**src/rtl/wait_fare.sv**
```systemverilog
// Waiting-time surcharge for the taxi fare totaliser: counts stationary seconds while hired
// and accumulates a saturating packed-BCD fare plus BCD waiting minutes.
module wait_fare #(
    parameter int unsigned WAIT_UNIT_S   = 300,
    parameter logic [15:0] WAIT_RATE_BCD = 16'h0010
) (
    input  logic        clk,
    input  logic        rst,
    input  logic        trip_active,
    input  logic        moving,
    input  logic        tick_1s,
    output logic [15:0] wait_fare_bcd,
    output logic [7:0]  wait_min_bcd,
    output logic        waiting,
    output logic        wait_sat
);

    typedef enum logic [1:0] {
        ST_IDLE,
        ST_MOVING,
        ST_WAITING
    } state_t;

    localparam logic [11:0] UNIT_LAST = 12'(WAIT_UNIT_S - 1);
    localparam logic [5:0]  SEC_LAST  = 6'd59;

    state_t      r_state;
    state_t      w_next_state;
    logic        r_trip_q;
    logic [11:0] r_unit_cnt;
    logic [5:0]  r_sec_cnt;
    logic [15:0] r_fare;
    logic [7:0]  r_min;
    logic        r_waiting;
    logic        r_sat;

    logic        w_trip_start;
    logic        w_count;
    logic [16:0] w_add;

    // Four-digit BCD adder; bit 16 is the carry out of the thousands digit.
    function automatic logic [16:0] bcd_add(input logic [15:0] a, input logic [15:0] b);
        logic [15:0] sum;
        logic        carry;
        logic [4:0]  s;
        sum   = '0;
        carry = 1'b0;
        for (int i = 0; i < 4; i++) begin
            s = {1'b0, a[4*i +: 4]} + {1'b0, b[4*i +: 4]} + {4'd0, carry};
            if (s > 5'd9) begin
                sum[4*i +: 4] = 4'(s - 5'd10);
                carry         = 1'b1;
            end else begin
                sum[4*i +: 4] = s[3:0];
                carry         = 1'b0;
            end
        end
        return {carry, sum};
    endfunction

    function automatic logic [7:0] bcd_min_inc(input logic [7:0] m);
        logic [7:0] r;
        if (m == 8'h99) begin
            r = m;
        end else if (m[3:0] == 4'd9) begin
            r = {m[7:4] + 4'd1, 4'd0};
        end else begin
            r = {m[7:4], m[3:0] + 4'd1};
        end
        return r;
    endfunction

    assign w_trip_start = trip_active & ~r_trip_q;
    assign w_count      = (r_state == ST_WAITING) & tick_1s;
    assign w_add        = bcd_add(r_fare, WAIT_RATE_BCD);

    // NOTE: next_state gets a default before any branch so no path leaves it unassigned (no latch).
    always_comb begin
        w_next_state = r_state;
        if (!trip_active) begin
            w_next_state = ST_IDLE;
        end else if (!moving) begin
            w_next_state = ST_WAITING;
        end else begin
            w_next_state = ST_MOVING;
        end
    end

    // NOTE: sequential state uses non-blocking assignments so every register samples pre-edge values.
    always_ff @(posedge clk) begin
        if (rst) begin
            r_state <= ST_IDLE;
        end else begin
            r_state <= w_next_state;
        end
    end

    always_ff @(posedge clk) begin
        if (rst) begin
            r_trip_q   <= 1'b0;
            r_waiting  <= 1'b0;
            r_unit_cnt <= '0;
            r_sec_cnt  <= '0;
            r_fare     <= '0;
            r_min      <= '0;
            r_sat      <= 1'b0;
        end else begin
            r_trip_q  <= trip_active;
            r_waiting <= (w_next_state == ST_WAITING);
            if (w_trip_start) begin
                // A new hire wipes the previous trip; a coincident tick is discarded.
                r_unit_cnt <= '0;
                r_sec_cnt  <= '0;
                r_fare     <= '0;
                r_min      <= '0;
                r_sat      <= 1'b0;
            end else if (w_count) begin
                if (r_unit_cnt == UNIT_LAST) begin
                    r_unit_cnt <= '0;
                    if (!r_sat) begin
                        if (w_add[16]) begin
                            r_fare <= 16'h9999;
                            r_sat  <= 1'b1;
                        end else begin
                            r_fare <= w_add[15:0];
                        end
                    end
                end else begin
                    r_unit_cnt <= r_unit_cnt + 12'd1;
                end

                if (r_sec_cnt == SEC_LAST) begin
                    r_sec_cnt <= '0;
                    r_min     <= bcd_min_inc(r_min);
                end else begin
                    r_sec_cnt <= r_sec_cnt + 6'd1;
                end
            end
        end
    end

    assign wait_fare_bcd = r_fare;
    assign wait_min_bcd  = r_min;
    assign waiting       = r_waiting;
    assign wait_sat      = r_sat;

endmodule

```
**config.mk**
```make
export PLATFORM = asap7
export DESIGN_NAME = wait_fare
export DESIGN_NICKNAME = d
export VERILOG_FILES = /design/src/rtl/wait_fare.sv
export SDC_FILE = /design/constraint.sdc
export NUM_CORES = 1
export LEC_CHECK = 0
export BUFFER_PORTS_ARGS = -buffer_cell BUFx4_ASAP7_75t_R
export CAP_MARGIN = 15
export CORE_MARGIN = 0.5
export CORE_UTILIZATION = 55
export CORNER = BC
export DETAILED_ROUTE_END_ITERATION = 10
export GPL_TIMING_DRIVEN = 0
export HOLD_SLACK_MARGIN = 5.0
export PLACE_DENSITY = 0.77
export SKIP_CTS_REPAIR_TIMING = 1
export SLEW_MARGIN = 20
export SYNTH_ARGS = -nofsm -noshare
export SYNTH_HDL_FRONTEND = slang
export SYNTH_SLANG_ARGS = --single-unit
```
**constraint.sdc**
```tcl
# times in ps, capacitances in fF
create_clock -name clk -period 317 [get_ports clk]
set_input_delay 15.85 -clock clk [delete_from_list [all_inputs] [get_ports clk]]
set_output_delay 15.85 -clock clk [all_outputs]
set_load 0.5 [all_outputs]
```
**asap7_excerpts/config.mk**
```make
# From asap7/config.mk (excerpt)
# A value set with ?= is a default, which the design's own settings replace.
export DONT_USE_CELLS          = *x1p*_ASAP7* *xp*_ASAP7*
export DONT_USE_CELLS          += SDF* ICG*
export MIN_ROUTING_LAYER       ?= M2
export MIN_CLK_ROUTING_LAYER   ?= M4
export MAX_ROUTING_LAYER       ?= M7
```
**asap7_excerpts/tech.lef**
```lef
# From asap7/lef/asap7_tech_1x_201209.lef (excerpt)
LAYER M2
  TYPE ROUTING ;
  DIRECTION HORIZONTAL ;
  WIDTH 0.018 ;
  PITCH 0.045 0.036 ;
END M2
LAYER M3
  TYPE ROUTING ;
  DIRECTION VERTICAL ;
  PITCH 0.036 ;
  WIDTH 0.018 ;
END M3
LAYER M4
  TYPE ROUTING ;
  DIRECTION HORIZONTAL ;
  PITCH 0.048 ;
  WIDTH 0.024 ;
END M4
LAYER M5
  TYPE ROUTING ;
  DIRECTION VERTICAL ;
  PITCH 0.048 ;
  WIDTH 0.024 ;
END M5
LAYER M6
  TYPE ROUTING ;
  DIRECTION HORIZONTAL ;
  PITCH 0.064 ;
  WIDTH 0.032 ;
END M6
LAYER M7
  TYPE ROUTING ;
  DIRECTION VERTICAL ;
  PITCH 0.064 ;
  WIDTH 0.032 ;
  TYPE ROUTING ;
  DIRECTION VERTICAL ;
END M7
# From asap7/lef/asap7sc7p5t_28_R_1x_220121a.lef (excerpt)
SITE asap7sc7p5t
  CLASS CORE ;
  SIZE 0.054 BY 0.270 ;
END asap7sc7p5t
```
**asap7_excerpts/setRC.tcl**
```tcl
# From asap7/setRC.tcl (excerpt)
# kohm/um and fF/um, for estimates until the routed wires are extracted.
set_layer_rc -layer M2 -resistance 4.62311E-02 -capacitance 1.84542E-01
set_layer_rc -layer M3 -resistance 3.63251E-02 -capacitance 1.53955E-01
set_layer_rc -layer M4 -resistance 2.03083E-02 -capacitance 1.89434E-01
set_layer_rc -layer M5 -resistance 1.93005E-02 -capacitance 1.71593E-01
set_layer_rc -layer M6 -resistance 1.18619E-02 -capacitance 1.76146E-01
set_layer_rc -layer M7 -resistance 1.25311E-02 -capacitance 1.47030E-01
set_wire_rc -signal -resistance 3.23151E-02 -capacitance 1.73323E-01
set_wire_rc -clock -resistance 5.13971E-02 -capacitance 1.44549E-01
```
**asap7_excerpts/cells.lib**
```liberty
/* Parts of the Liberty data used for synthesis and timing (excerpt, values as in the source).
   Cells: for some kinds of gate, the type with the most instances after synthesis of the first run.
   Some cells of the worst setup path after layout of the first run are included. Some of that
   path's arcs have their delay table, in full. Units and nominal conditions, the same in each file,
   are given once. Everything else is left out. */
/* asap7/lib/NLDM/asap7sc7p5t_INVBUF_RVT_FF_nldm_220122.lib.gz */
library (asap7sc7p5t_INVBUF_RVT_FF_nldm_211120) {
  delay_model : table_lookup;
  capacitive_load_unit (1,ff);
  leakage_power_unit : "1pW";
  time_unit : "1ps";
  voltage_unit : "1V";
  input_threshold_pct_fall : 50;
  input_threshold_pct_rise : 50;
  nom_temperature : 0;
  nom_voltage : 0.77;
  output_threshold_pct_fall : 50;
  output_threshold_pct_rise : 50;
  slew_lower_threshold_pct_fall : 10;
  slew_lower_threshold_pct_rise : 10;
  slew_upper_threshold_pct_fall : 90;
  slew_upper_threshold_pct_rise : 90;
  operating_conditions (PVT_0P77V_0C) {
    process : 1;
    temperature : 0;
    voltage : 0.77;
  }
  cell (INVx1_ASAP7_75t_R) {
    area : 0.04374;
    leakage_power () {
      value : 32.6162;
    }
    pin (Y) {
      direction : output;
      function : "!A";
    }
    pin (A) {
      direction : input;
      capacitance : 0.683716;
    }
  }
}
/* asap7/lib/NLDM/asap7sc7p5t_SIMPLE_RVT_FF_nldm_211120.lib.gz */
library (asap7sc7p5t_SIMPLE_RVT_FF_nldm_250407) {
  lu_table_template (delay_template_7x7) {
    variable_1 : input_net_transition;
    variable_2 : total_output_net_capacitance;
  }
  cell (AND3x1_ASAP7_75t_R) {
    area : 0.08748;
    cell_leakage_power : 64.4823;
    leakage_power () {
      value : 64.4823;
    }
    pin (Y) {
      direction : output;
      function : "(A * B * C)";
    }
    pin (A) {
      direction : input;
      capacitance : 0.653322;
    }
    pin (B) {
      direction : input;
      capacitance : 0.612447;
    }
    pin (C) {
      direction : input;
      capacitance : 0.645417;
    }
  }
  cell (AND3x2_ASAP7_75t_R) {
    area : 0.10206;
    pin (Y) {
      direction : output;
      function : "(A * B * C)";
      timing () {
        related_pin : "C";
        timing_sense : positive_unate;
        timing_type : combinational;
        cell_rise (delay_template_7x7) {
          index_1 ("5, 10, 20, 40, 80, 160, 320");
          index_2 ("1.44, 2.88, 5.76, 11.52, 23.04, 46.08, 92.16");
          values ( \
            "20.8595, 23.7911, 28.6501, 37.0738, 52.7043, 83.2407, 144.086", \
            "21.5565, 24.4839, 29.3456, 37.7633, 53.3973, 83.9436, 144.774", \
            "22.8341, 25.763, 30.6164, 39.0352, 54.6688, 85.2211, 146.055", \
            "24.8464, 27.8319, 32.7705, 41.267, 56.9442, 87.4818, 148.321", \
            "27.9655, 31.0326, 36.036, 44.6269, 60.4475, 91.0697, 151.908", \
            "32.5601, 35.8158, 40.9738, 49.7267, 65.5362, 96.2103, 157.218", \
            "38.5549, 42.1204, 47.6565, 56.7682, 72.9357, 103.655, 164.643" \
          );
        }
      }
    }
    pin (A) {
      direction : input;
      capacitance : 0.654126;
    }
    pin (B) {
      direction : input;
      capacitance : 0.612335;
    }
    pin (C) {
      direction : input;
      capacitance : 0.645518;
    }
  }
  cell (OR2x6_ASAP7_75t_R) {
    area : 0.17496;
    pin (Y) {
      direction : output;
      function : "(A) + (B)";
      timing () {
        related_pin : "B";
        timing_sense : positive_unate;
        timing_type : combinational;
        cell_fall (delay_template_7x7) {
          index_1 ("5, 10, 20, 40, 80, 160, 320");
          index_2 ("2.88, 5.76, 11.52, 23.04, 46.08, 92.16, 184.32");
          values ( \
            "18.3755, 20.3946, 23.6763, 29.1725, 38.9046, 57.3727, 93.8161", \
            "19.5842, 21.6025, 24.8864, 30.3842, 40.1195, 58.591, 95.0375", \
            "21.9088, 23.9224, 27.1993, 32.7001, 42.4409, 60.9143, 97.3651", \
            "25.7401, 27.8116, 31.1491, 36.7153, 46.5087, 64.9737, 101.429", \
            "31.3391, 33.5084, 36.9886, 42.6791, 52.6359, 71.1958, 107.623", \
            "39.3928, 41.703, 45.4085, 51.3458, 61.4558, 80.0468, 116.536", \
            "50.9314, 53.4639, 57.5182, 63.8777, 74.4057, 93.2621, 129.676" \
          );
        }
      }
    }
    pin (A) {
      direction : input;
      capacitance : 1.11296;
    }
    pin (B) {
      direction : input;
      capacitance : 1.10821;
    }
  }
}
/* asap7/lib/NLDM/asap7sc7p5t_SEQ_RVT_FF_nldm_220123.lib */
library (asap7sc7p5t_SEQ_RVT_FF_nldm_220123) {
  cell (DFFHQNx1_ASAP7_75t_R) {
    area : 0.2916;
    leakage_power () {
      value : 150.698;
    }
    pin (QN) {
      direction : output;
      function : "IQN";
    }
    pin (CLK) {
      direction : input;
      capacitance : 0.52201;
    }
    pin (D) {
      direction : input;
      capacitance : 0.62135;
    }
    ff (IQN,IQNN) {
      clocked_on : "CLK";
      next_state : "!D";
    }
  }
}
```
======== Word-level counts from Yosys, hierarchy flattened ========
Index checks and enable logic that the tools add are counted.
word-level totals
  input port bits ......................... 5
  bits in registers ....................... 47
  output and inout bits ................... 26
operators by class
  bitwise operators ....................... 5
  reductions and logical operators ........ 7
  multiplexer cells ....................... 16
  add/subtract/negate cells ............... 12
  eq/ne operators ......................... 6
  $lt $le $gt $ge ......................... 4
operator list
  kind                                                                              number
  4-bit 2-to-1 mux                                                                  5
  16-bit 2-to-1 mux                                                                 1
  4-bit subtractor (second input constant)                                          4
  5-bit by 4-bit greater-than comparator with 1-bit output (second input constant)  3
  12-bit by 1-bit adder with 12-bit output (second input constant)                  1
  12-bit by 9-bit == test with 1-bit output (second input constant)                 1
  12-bit 2-to-1 mux                                                                 1
  4-bit by 1-bit adder with 5-bit output                                            2
  4-bit by 1-bit adder with 4-bit output (second input constant)                    2
  8-bit == test (second input constant)                                             1
  4-bit AND reduction                                                               2
  6-bit by 1-bit adder with 6-bit output (second input constant)                    1
  6-bit == test (second input constant)                                             1
  1-bit 2-to-1 mux                                                                  6
  6-bit 2-to-1 mux                                                                  1
  3-bit AND reduction                                                               2
  4-bit by 1-bit adder with 5-bit output (second input constant)                    1
  5-bit by 1-bit adder with 5-bit output                                            1
  2-bit == test (second input constant)                                             2
  4-bit == test (second input constant)                                             1
  4-bit greater-than comparator (second input constant)                             1
  2-bit 2-to-1 mux                                                                  2
  1-bit NOT                                                                         3
  1-bit bitwise AND                                                                 2
  3 further kinds                                                                   3

======== Longest topological paths before layout ========
Gate-level depths: netlist of the first run.
  depth after elaboration ................. 13
  gate-level depth with buffers ........... 7

======== Worst setup path after synthesis of the first run ========
No wires, ideal clock.
  kind .................................... register to register
  start ................................... register r_state[1]
  end ..................................... register r_unit_cnt[11]
  clock period less this slack ............ 202.4 ps
  stages on the path, launching flop included .. 7
  setup time .............................. 15.0 ps
  arrival ................................. 187.4 ps
  required time ........................... 302.0 ps
  path slack .............................. 114.6 ps
  path buffers ............................ 1
  path through ............................ DFFHQNx1 > OR2x6 > OR5x1 > BUFx3 > OR4x1 > XOR2x2 > AND2x2
between the ends
  cells in the longest elaborated chain, start to end .. 2
ends and longest elaborated chain
  item                      line  RTL
  start: declaration        27    state_t r_state;
  start signal: assignment  94    r_state <= w_next_state;
  2-bit == test             74    assign w_count = (r_state == ST_WAITING) & tick_1s;
  1-bit bitwise AND         74
  end signal: assignment    129   r_unit_cnt <= r_unit_cnt + 12'd1;
  end: declaration          30    logic [11:0] r_unit_cnt;
No other way between the ends.
A chain may end at the register's enable or synchronous reset.

======== Worst setup path after layout of the first run ========
  start ................................... register r_state[1]
  end ..................................... register r_unit_cnt[9]
Same word-level chain as after synthesis.

======== Cells and area after synthesis of the first run, for the excerpt's cell types ========
instances and area
  library cell                   number  area of all instances (um^2)
  DFFHQNx1                       46      13.414
  INVx1                          40      1.750
  AND3x1                         20      1.750
  OR2x6                          1       0.175
  AND3x2                         1       0.102
  types not in the excerpt (29)  192     20.616
  all cells                      300     37.806

======== Worst setup path after layout of the first run, arc by arc ========
With extracted wires. A load is pins plus wire; the timer also models wire resistance, so a delay can differ from the table's value at that load.
launch
  kind .................................... register to register
  clock arrival at the launching flip-flop .. 39.9 ps
arcs
  library cell  pins     edges       input wire delay (ps)  input transition (ps)  fanout  load capacitance (fF)  arc delay (ps)  output arrival (ps)
  DFFHQNx1      CLK->QN  rise->fall  0.0                    30.9                   6       4.81                   53.7            93.6
  OR2x6         B->Y     fall->fall  0.5                    35.7                   4       3.30                   25.2            119.3
  OR5x1         D->Y     fall->fall  0.3                    9.0                    1       0.93                   32.6            152.2
  BUFx3         A->Y     fall->fall  0.1                    12.7                   8       6.68                   19.0            171.3
  OR5x1         E->Y     fall->fall  1.6                    16.2                   2       1.90                   38.0            210.8
  NAND2x1       B->Y     fall->rise  0.2                    18.3                   1       0.73                   9.7             220.7
  AND3x2        C->Y     rise->rise  0.0                    15.9                   1       0.66                   20.7            241.4
end of the path
  arrival ................................. 241.5 ps
  required time ........................... 349.4 ps
  path slack .............................. 107.9 ps

==> reports/results.txt, run 1 <==
status: finished, final reports clean
Layout area overhead: 16.16%
internal power: 278.9 uW
M2 Track Usage GR: 23.18%
sequential share of the synthesized area: 35.48%
placed instance count: 390
DRT iter0 DRCs: 46
worst reg-to-reg setup slack: 108 ps
Cell variety after synth: 34
fill count: 355
critical path class: reg -> reg
CP Data Required Time: 349 ps
Yosys reg bits: 46
hold slack: 11.73 ps
final worst clock skew: 4.387 ps
M4 wire len: 38 microns
CTS H-Tree Depth: 2
total CTS buffers: 5
Worst Setup End Kind: register
Fin Setup TNS: 0 ps
fmax: 4783 MHz
peak supply drop: 2.523 mV
Pleak: 27.96 nW
clock share of power: 34.8%
Top Ports: 31
Core Util, Final: 66.05%
maximum clock path buffer count: 2
Root Buffer: BUFx2
reg2reg end: r_unit_cnt[9]
row count: 30
crit path DAT: 241 ps
fin crit share: 65.95%
Max Cap Viol: 0
most common cell after layout, fill and taps aside: DFFHQNx1
Post-synth top flop: DFFHQNx1
post-place setup slack: 107.0 ps
port buffer count: 30
pins over their slew limit: 0
RSZ-0062 raised after global routing: false
worst relative slew slack: 86.00%
clk slew on worst S/H paths: 31 ps
Min-Delay Endpoint: r_trip_q
vias in the first global route: 2532
final worst slack: 107.9 ps
worst r2r src: r_state[1]
DIE HEIGHT: 9.290 microns
sequential power share: 60.9%
layout net count: 349
worst-skew pair later-pin latency: 41 ps
dpl cell area: 42.62 sq um
Syn Nets: 305
pwr dens: 8192 nW/um^2
min-delay src: rst
CP max FO: 8
CTS tree: done
Residual DRC: 0
largest net degree at the start of global routing: 14
full die area: 86.30 sq um
CP Launch Type: register
clock sinks: 46
share of cells above drive strength 1: 33.04%
Mapped Area: 37.81 sq um
Routed WL: 666 microns
fin area: 43.92 sq um
Sw Share: 22.46%
ANT cells: 0
endpoints failing hold: 0
HPWL after DPL: 498.3 microns
length of routed M3 wiring: 330 microns
Initial Utilization: 56.86%
GR peak layer: M2
total gr overflow: 0
Die Wd: 9.290 microns
Async SR Flop Fraction: 0%
Syn Area/Cell: 0.1260 sq um
DRT M2 WL: 282 microns
Initial DRT Pass Iterations: 3
Total GRT Usage: 9.633%
worst hold stages: 4
Design Power: 359.7 uW
Vias/cell: 7.044
global routing usage on M4: 2.163%
measured slew at the worst slew-check pin: 44.80 ps
Syn. warnings: 1
first-pass GRT wire length: 1093 microns
vias post-DR: 2853
Worst Reg-to-Reg Cells: 6
min-delay worst type: in -> reg
most frequent cells in the layout: DFFHQNx1, INVx1, BUFx4, BUFx2
Comb power frac: 4.3%
CORE AREA: 66.48 sq um
WL per Instance: 1.644 microns
final std cells w/o fill: 405
remaining antenna violation count: 0
Sw Pwr: 80.82 uW
setup violators final: 0
GP Congestion: 0.5197
Final min period: 209.1 ps
Gate Count Post-Synth: 300
M3 usage: 18.89%
[registers in the layout (all words and copies together) (netlist names)]
signal,flops
r_trip_q,1
r_unit_cnt,12
wait_min_bcd,8
wait_fare_bcd,16
r_sec_cnt,6
wait_sat,1
r_state,2
[area by class of cell]
| cell class | count | area [sq um] | area share (%) |
|---|---|---|---|
| sequential | 46 | 13.41 | 30.54 |
| multi-input combinational | 200 | 21.55 | 49.07 |
| buffer | 14 | 1.094 | 2.490 |
| clock buffer | 8 | 0.7873 | 1.793 |
| inverter | 40 | 1.750 | 3.984 |
| timing repair buffer | 37 | 3.572 | 8.134 |
| tap | 60 | 1.750 | 3.984 |
[cell families after synthesis]
group | synth area share, %
AO/OA/AOI/OAI | 21.21
XOR/XNOR | 2.545
buffers and inverters | 7.520
flip-flops | 35.48
AND/OR/NAND/NOR | 33.24
[metal layers]
layer	up-vias	share of wire, %
M7	-	0
M4	23	5.7
M1	1153	-
M6	0	0
M2	1560	42
M3	117	50
M5	0	2.1
[power groups by stage]
| stage | Clock, mW | Combinational [mW] | Sequential, mW |
|---|---|---|---|
| finish | 0.125 | 0.0156 | 0.219 |
| floorplan | 0 | 0.00901 | 0.228 |
| detailed placement | 0 | 0.0139 | 0.228 |
| CTS | 0.126 | 0.0139 | 0.219 |
| global placement | 0 | 0.0136 | 0.228 |
| global route | 0.131 | 0.0163 | 0.219 |
[worst max-delay path, cell delays in order (launching register included)]
cell      delay (ps)
DFFHQNx1          54
OR2x6             25
OR5x1             33
BUFx3             19
OR5x1             38
NAND2x1           10
AND3x2            21
[synthesized netlist by cell type (2+ instances only)]
master	count	share of area, %
DFFHQNx1	46	35
INVx1	40	4.6
AND3x1	20	4.6
OR3x1	20	4.6
AO21x1	18	4.2
AND2x2	17	3.9
OR4x1	14	3.8
NAND2x1	13	3.0
AND4x1	12	3.2
OAI21x1	11	3.4
BUFx2	9	1.7
OA211x2	9	2.8
OA21x2	9	2.4
AOI21x1	7	2.2
NOR2x1	7	1.6
OR2x2	6	1.4
AOI211x1	5	2.3
BUFx3	5	1.2
OR5x1	5	1.5
NAND3x1	4	1.7
AND5x1	3	0.93
XNOR2x2	3	1.3
XOR2x2	3	1.3
AO211x2	2	1.2
AO221x1	2	0.77
AOI221x1	2	1.1
[worst max path at each step]
stage | end | depth (start not counted) | startpoint
final | r_unit_cnt[9] | 6 | r_state[1]
after global routing | wait_fare_bcd[8] | 6 | r_unit_cnt[2]
after CTS | r_unit_cnt[9] | 6 | r_state[1]
after detailed placement | r_unit_cnt[11] | 6 | r_state[1]
after global placement | r_unit_cnt[11] | 6 | r_state[1]
after floorplan | r_unit_cnt[11] | 6 | r_state[1]
Power figures use the tool's default switching activity.
==> inputs of run 2 (changes only) <==
--- a/config.mk
+++ b/config.mk
@@ -8,7 +8,7 @@
 export BUFFER_PORTS_ARGS = -buffer_cell BUFx4_ASAP7_75t_R
 export CAP_MARGIN = 15
 export CORE_MARGIN = 0.5
-export CORE_UTILIZATION = 55
+export CORE_UTILIZATION = 53
 export CORNER = BC
 export DETAILED_ROUTE_END_ITERATION = 10
 export GPL_TIMING_DRIVEN = 0
==> constraint.sdc (replaced) <==
# times in ps, capacitances in fF
create_clock -name clk -period 176 [get_ports clk]
set_input_delay 8.8 -clock clk [delete_from_list [all_inputs] [get_ports clk]]
set_output_delay 8.8 -clock clk [all_outputs]
set_load 0.5 [all_outputs]
==> run 2 against run 1 <==
Compared with the run above: die area up 3.4%; first-iteration DRC count up 26%; maximum frequency is 1.5% higher; design area is 9.8% higher; utilization grew 2.8 points; the flow now finishes with violations (negative setup slack); critical path depth is the same; clock skew decreased by 0.085 ps; largest power group unchanged; clock power is 57% higher; total power grew 73%; sequential share of layout area down 2.5 points.
==> reports/results.txt, run 2 (synthesis gave the netlist of run 1 again) <==
status: complete, but fails checks
total CTS buffers: 5 (unchanged)
layout net count: 386 (+11%)
Max Cap Viol: 0 (unchanged)
Vias/cell: 6.811 (-3.3%)
reg2reg end: r_unit_cnt[11]
length of routed M3 wiring: 375 microns (+14%)
Routed WL: 737 microns (+11%)
worst-skew pair later-pin latency: 42 ps (about the same)
Worst Setup End Kind: register
number of flip-flops in the largest register: 16 (unchanged)
DRT iter0 DRCs: 58 (+26%)
fmax: 4857 MHz (+1.5%)
WL per Instance: 1.660 microns (+0.94%)
remaining antenna violation count: 0 (unchanged)
first-pass GRT wire length: 1081 microns (-1.1%)
most frequent cells in the layout: DFFHQNx1, INVx1, BUFx3, BUFx4, BUFx2
vias in the first global route: 2491 (-1.6%)
worst r2r src: r_state[1]
Die Wd: 9.445 microns (+1.7%)
full die area: 89.21 sq um (+3.4%)
dpl cell area: 43.05 sq um (+1.0%)
setup violators final: 27 (+27)
Residual DRC: 0 (unchanged)
Top Ports: 31 (unchanged)
worst relative slew slack: 86.70% (+0.70 points)
HPWL after DPL: 491.6 microns (-1.3%)
Pleak: 34.91 nW (+25%)
Final min period: 205.9 ps (-3.171 ps)
fin crit share: 117.0% (+51 points)
post-place setup slack: -32.82 ps (-139.9 ps)
Design Power: 621.3 uW (+73%)
endpoints failing hold: 0 (unchanged)
Initial Utilization: 53.96% (-2.9 points)
total gr overflow: 0 (unchanged)
measured slew at the worst slew-check pin: 42.57 ps (-2.231 ps)
ANT cells: 0 (unchanged)
row count: 31 (+3.3%)
DRT M2 WL: 288 microns (+2.1%)
placed instance count: 392 (+0.51%)
port buffer count: 30 (unchanged)
min-delay worst type: in -> reg
worst reg-to-reg setup slack: -30 ps (-138 ps)
Worst Reg-to-Reg Cells: 6 (unchanged)
crit path DAT: 240 ps (about the same)
GP Congestion: 0.5360 (+3.1%)
Initial DRT Pass Iterations: 2 (-1)
failing checks: negative setup slack
worst hold stages: 4 (unchanged)
fin area: 48.22 sq um (+9.8%)
pwr dens: 12890 nW/um^2 (+57%)
clock sinks: 46 (unchanged)
Min-Delay Endpoint: r_trip_q
Layout area overhead: 27.54%
CP max FO: 6 (-2)
peak supply drop: 4.593 mV (+82%)
CORE AREA: 70.06 sq um (+5.4%)
DIE HEIGHT: 9.445 microns (+1.7%)
CP Launch Type: register
CP Data Required Time: 210 ps (-139 ps)
vias post-DR: 3024 (+6.0%)
critical path class: reg -> reg
min-delay src: trip_active
maximum clock path buffer count: 2 (unchanged)
M4 wire len: 59 microns (+55%)
most common cell after layout, fill and taps aside: DFFHQNx1
Root Buffer: BUFx2
share of cells above drive strength 1: 44.76% (+12 points)
clk slew on worst S/H paths: 32 ps (about the same)
largest net degree at the start of global routing: 15 (+1)
CTS tree: done
Total GRT Usage: 9.416% (-0.22 points)
RSZ-0062 raised after global routing: true
Core Util, Final: 68.82% (+2.8 points)
final std cells w/o fill: 444 (+9.6%)
final worst slack: -29.89 ps (-137.8 ps)
final worst clock skew: 4.302 ps (-0.08458 ps)
pins over their slew limit: 0 (unchanged)
CTS H-Tree Depth: 2 (unchanged)
-- run 2: power by group --
group | leakage, nW | switching, mW | internal (mW)
Combinational | 26.6 | 0.0175 | 0.0135
Clock | 0.402 | 0.136 | 0.0592
Sequential | 7.90 | 0.00171 | 0.393
Total | 34.9 | 0.156 | 0.466
-- run 2: final cells by class --
class	instances	area, sq um
multi-input cells	201	22.38
fillers	377	21.84
flip-flops and latches	46	13.52
repair buffers	74	6.911
well taps	62	1.808
inverters	40	1.779
plain buffers	13	1.196
clock buffers	6	0.4811
clock inverters	2	0.1458
-- run 2: per-layer routing --
metal / global-route usage [%] / share of wire, % / up-vias
M1: - / - / 1228
M2: 21.90 / 39 / 1621
M3: 19.27 / 51 / 155
M4: 2.458 / 8.0 / 20
M5: 1.930 / 1.6 / 0
M6: 0 / 0 / 0
M7: 0 / 0 / -
-- run 2: how the worst max path moves through the flow --
| stage | depth (start not counted) | endpoint | slack (ps) | start |
|---|---|---|---|---|
| global placement | 6 | r_unit_cnt[11] | -33 | r_state[1] |
| CTS | 6 | r_unit_cnt[11] | -32 | r_state[1] |
| detailed placement | 6 | r_unit_cnt[11] | -33 | r_state[1] |
| finish | 6 | r_unit_cnt[11] | -30 | r_state[1] |
| floorplan | 6 | r_unit_cnt[11] | -26 | r_state[1] |
| global route | 6 | r_unit_cnt[11] | -33 | r_state[1] |
-- run 2: critical path, stage by stage, from the launching register on --
cell      delay, ps
DFFHQNx2         55
OR2x6            24
OR5x1            31
BUFx3            17
OR4x1            31
XOR2x2           25
AND2x2           14
-- run 2: through the flow --
step | hold WS (ps) | TNS [ps]
2_1_floorplan | 8.262 | -162.8
3_3_place_gp | 26.51 | -407.6
3_5_place_dp | 26.63 | -418.2
4_1_cts | -21.37 | -438.8
5_1_grt | 11.66 | -458.7
6_report | 13.63 | -344.1
==> inputs of run 3 (changes only) <==
--- a/config.mk
+++ b/config.mk
@@ -5,7 +5,7 @@
 export SDC_FILE = /design/constraint.sdc
 export NUM_CORES = 1
 export LEC_CHECK = 0
-export BUFFER_PORTS_ARGS = -buffer_cell BUFx4_ASAP7_75t_R
+export BUFFER_PORTS_ARGS = -buffer_cell BUFx2_ASAP7_75t_R
 export CAP_MARGIN = 15
 export CORE_MARGIN = 0.5
 export CORE_UTILIZATION = 53
==> run 3 against run 2 <==
Compared with the run above: sequential share of layout area grew 0.23 points; global-route usage grew 0.44 points; critical path type unchanged; the flow still finishes with violations (negative setup slack); combinational power grew 3%; total power grew 7.9%; via count grew 2.6%; design area shrank 0.70%; cell count shrank 0.23%; utilization shrank 0.48 points; critical path depth is the same; non-clock buffer count grew 1; sequential power is essentially flat.
==> reports/results.txt, run 3 (synthesis gave the netlist of run 1 again) <==
full die area: 89.21 sq um (unchanged)
measured slew at the worst slew-check pin: 43.58 ps (+1.015 ps)
GP Congestion: 0.5320 (-0.75%)
total gr overflow: 0 (unchanged)
number of flip-flops in the largest register: 16 (unchanged)
hold slack: 11.42 ps (-2.214 ps)
most common cell after layout, fill and taps aside: BUFx2
DRT iter0 DRCs: 68 (+17%)
post-place setup slack: -33.32 ps (-0.5035 ps)
Pleak: 34.44 nW (-1.4%)
min-delay worst type: in -> reg
fin area: 47.88 sq um (-0.70%)
M4 wire len: 57 microns (-3.4%)
layout net count: 386 (unchanged)
crit path DAT: 240 ps (about the same)
Max Cap Viol: 0 (unchanged)
Die Wd: 9.445 microns (unchanged)
HPWL after DPL: 501.9 microns (+2.1%)
failing checks: negative setup slack
first-pass GRT wire length: 1118 microns (+3.4%)
vias post-DR: 3103 (+2.6%)
Residual DRC: 0 (unchanged)
fin crit share: 115.8% (-1.1 points)
RSZ-0062 raised after global routing: true
DRT M2 WL: 303 microns (+5.2%)
remaining antenna violation count: 0 (unchanged)
CP Data Required Time: 212 ps (+2 ps)
maximum clock path buffer count: 2 (unchanged)
CORE AREA: 70.06 sq um (unchanged)
pwr dens: 14000 nW/um^2 (+8.6%)
CP Launch Type: register
CTS H-Tree Depth: 2 (unchanged)
Min-Delay Endpoint: r_state[0]
reg2reg end: r_unit_cnt[11]
endpoints failing hold: 0 (unchanged)
DIE HEIGHT: 9.445 microns (unchanged)
Worst Reg-to-Reg Cells: 6 (unchanged)
port buffer count: 30 (unchanged)
vias in the first global route: 2542 (+2.0%)
final worst slack: -27.89 ps (+2.004 ps)
Slowest-stage cell, CP: DFFHQNx2
CTS tree: done
CP max stage delay: 54 ps (about the same)
final worst clock skew: 3.892 ps (-0.4099 ps)
peak supply drop: 5.248 mV (+14%)
length of routed M3 wiring: 405 microns (+8.0%)
row count: 31 (unchanged)
status: complete, but fails checks
CP max FO: 7 (+1)
pins over their slew limit: 0 (unchanged)
Layout area overhead: 26.65%
largest net degree at the start of global routing: 14 (-1)
worst hold stages: 5 (+1)
Initial DRT Pass Iterations: 4 (+2)
worst reg-to-reg setup slack: -28 ps (+2 ps)
min-delay src: moving
Total GRT Usage: 9.854% (+0.44 points)
Vias/cell: 7.005 (+2.8%)
clock sinks: 46 (unchanged)
fmax: 4905 MHz (+0.98%)
dpl cell area: 42.18 sq um (-2.0%)
worst-skew pair later-pin latency: 41 ps (about the same)
most frequent cells in the layout: BUFx2, INVx1, DFFHQNx1, BUFx3, OR3x1
worst relative slew slack: 86.38% (-0.32 points)
WL per Instance: 1.761 microns (+6.1%)
worst r2r src: r_state[1]
Final min period: 203.9 ps (-2.004 ps)
Root Buffer: BUFx2
CP cell instances: OR2x6 > OR5x1 > BUFx3 > OR4x1 > XOR2x2 > AND2x2
clk slew on worst S/H paths: 31 ps (about the same)
ANT cells: 0 (unchanged)
Routed WL: 780 microns (+5.8%)
Initial Utilization: 53.96% (unchanged)
critical path class: reg -> reg
setup violators final: 30 (+11%)
Worst Setup End Kind: register
total CTS buffers: 5 (unchanged)
Design Power: 670.2 uW (+7.9%)
Top Ports: 31 (unchanged)
share of cells above drive strength 1: 44.62% (-0.14 points)
==> run 3: cell count changes in the layout (fill, tap and decap cells not counted), moves of 2 or more <==
cell,previous run,this run
INVx1,38,40
BUFx12,0,2
INVx3,2,0
BUFx2,21,52
BUFx4,30,0
BUFx6f,5,8
BUFx3,36,33
INVx2,2,0
==> run 3: worst max path at each step <==
stage	from	endpoint	slack (ps)	depth (start not counted)
floorplan	r_state[1]	r_unit_cnt[11]	-26	6
global placement	r_state[1]	r_unit_cnt[11]	-33	6
detailed placement	r_state[1]	r_unit_cnt[11]	-33	6
CTS	r_state[1]	r_unit_cnt[11]	-31	6
global route	r_state[1]	r_unit_cnt[11]	-31	6
finish	r_state[1]	r_unit_cnt[11]	-28	6
==> run 3: area by class of cell <==
| cell class | instances | area, sq um |
|---|---|---|
| Buffer | 14 | 1.341 |
| Multi-Input combinational cell | 200 | 22.48 |
| Clock buffer | 7 | 0.8311 |
| Fill cell | 382 | 22.18 |
| Tap cell | 62 | 1.808 |
| Sequential cell | 46 | 13.53 |
| Inverter | 40 | 1.750 |
| Timing Repair Buffer | 74 | 6.138 |
==> run 3: per-layer routing <==
layer | global-route usage [%] | share of wire [%] | vias up
M7 | 0 | 0 | -
M6 | 0 | 0 | 0
M5 | 2.315 | 1.7 | 0
M4 | 2.458 | 7.3 | 24
M3 | 20.05 | 52 | 175
M2 | 22.91 | 39 | 1680
M1 | - | - | 1224
==> run 3: power breakdown <==
part           internal, mW  switching (mW)
Clock                 0.116           0.128
Combinational        0.0138          0.0182
Sequential            0.393         0.00171
==> run 3: critical path: cells and delay by family, from the launching register on <==
kind / cells / cell delay, ps
XOR/XNOR: 1 / 26
buffers and inverters: 1 / 18
flip-flops: 1 / 54
AND/OR/NAND/NOR: 4 / 100
==> run 3: stage by stage <==
step	TNS (ps)	utilization, %	instances
finish	-372.2	68.35	443
global route	-472.7	68.35	443
CTS	-436.3	61.39	399
detailed placement	-428.0	60.21	392
global placement	-402.7	60.21	392
floorplan	-162.8	-	300
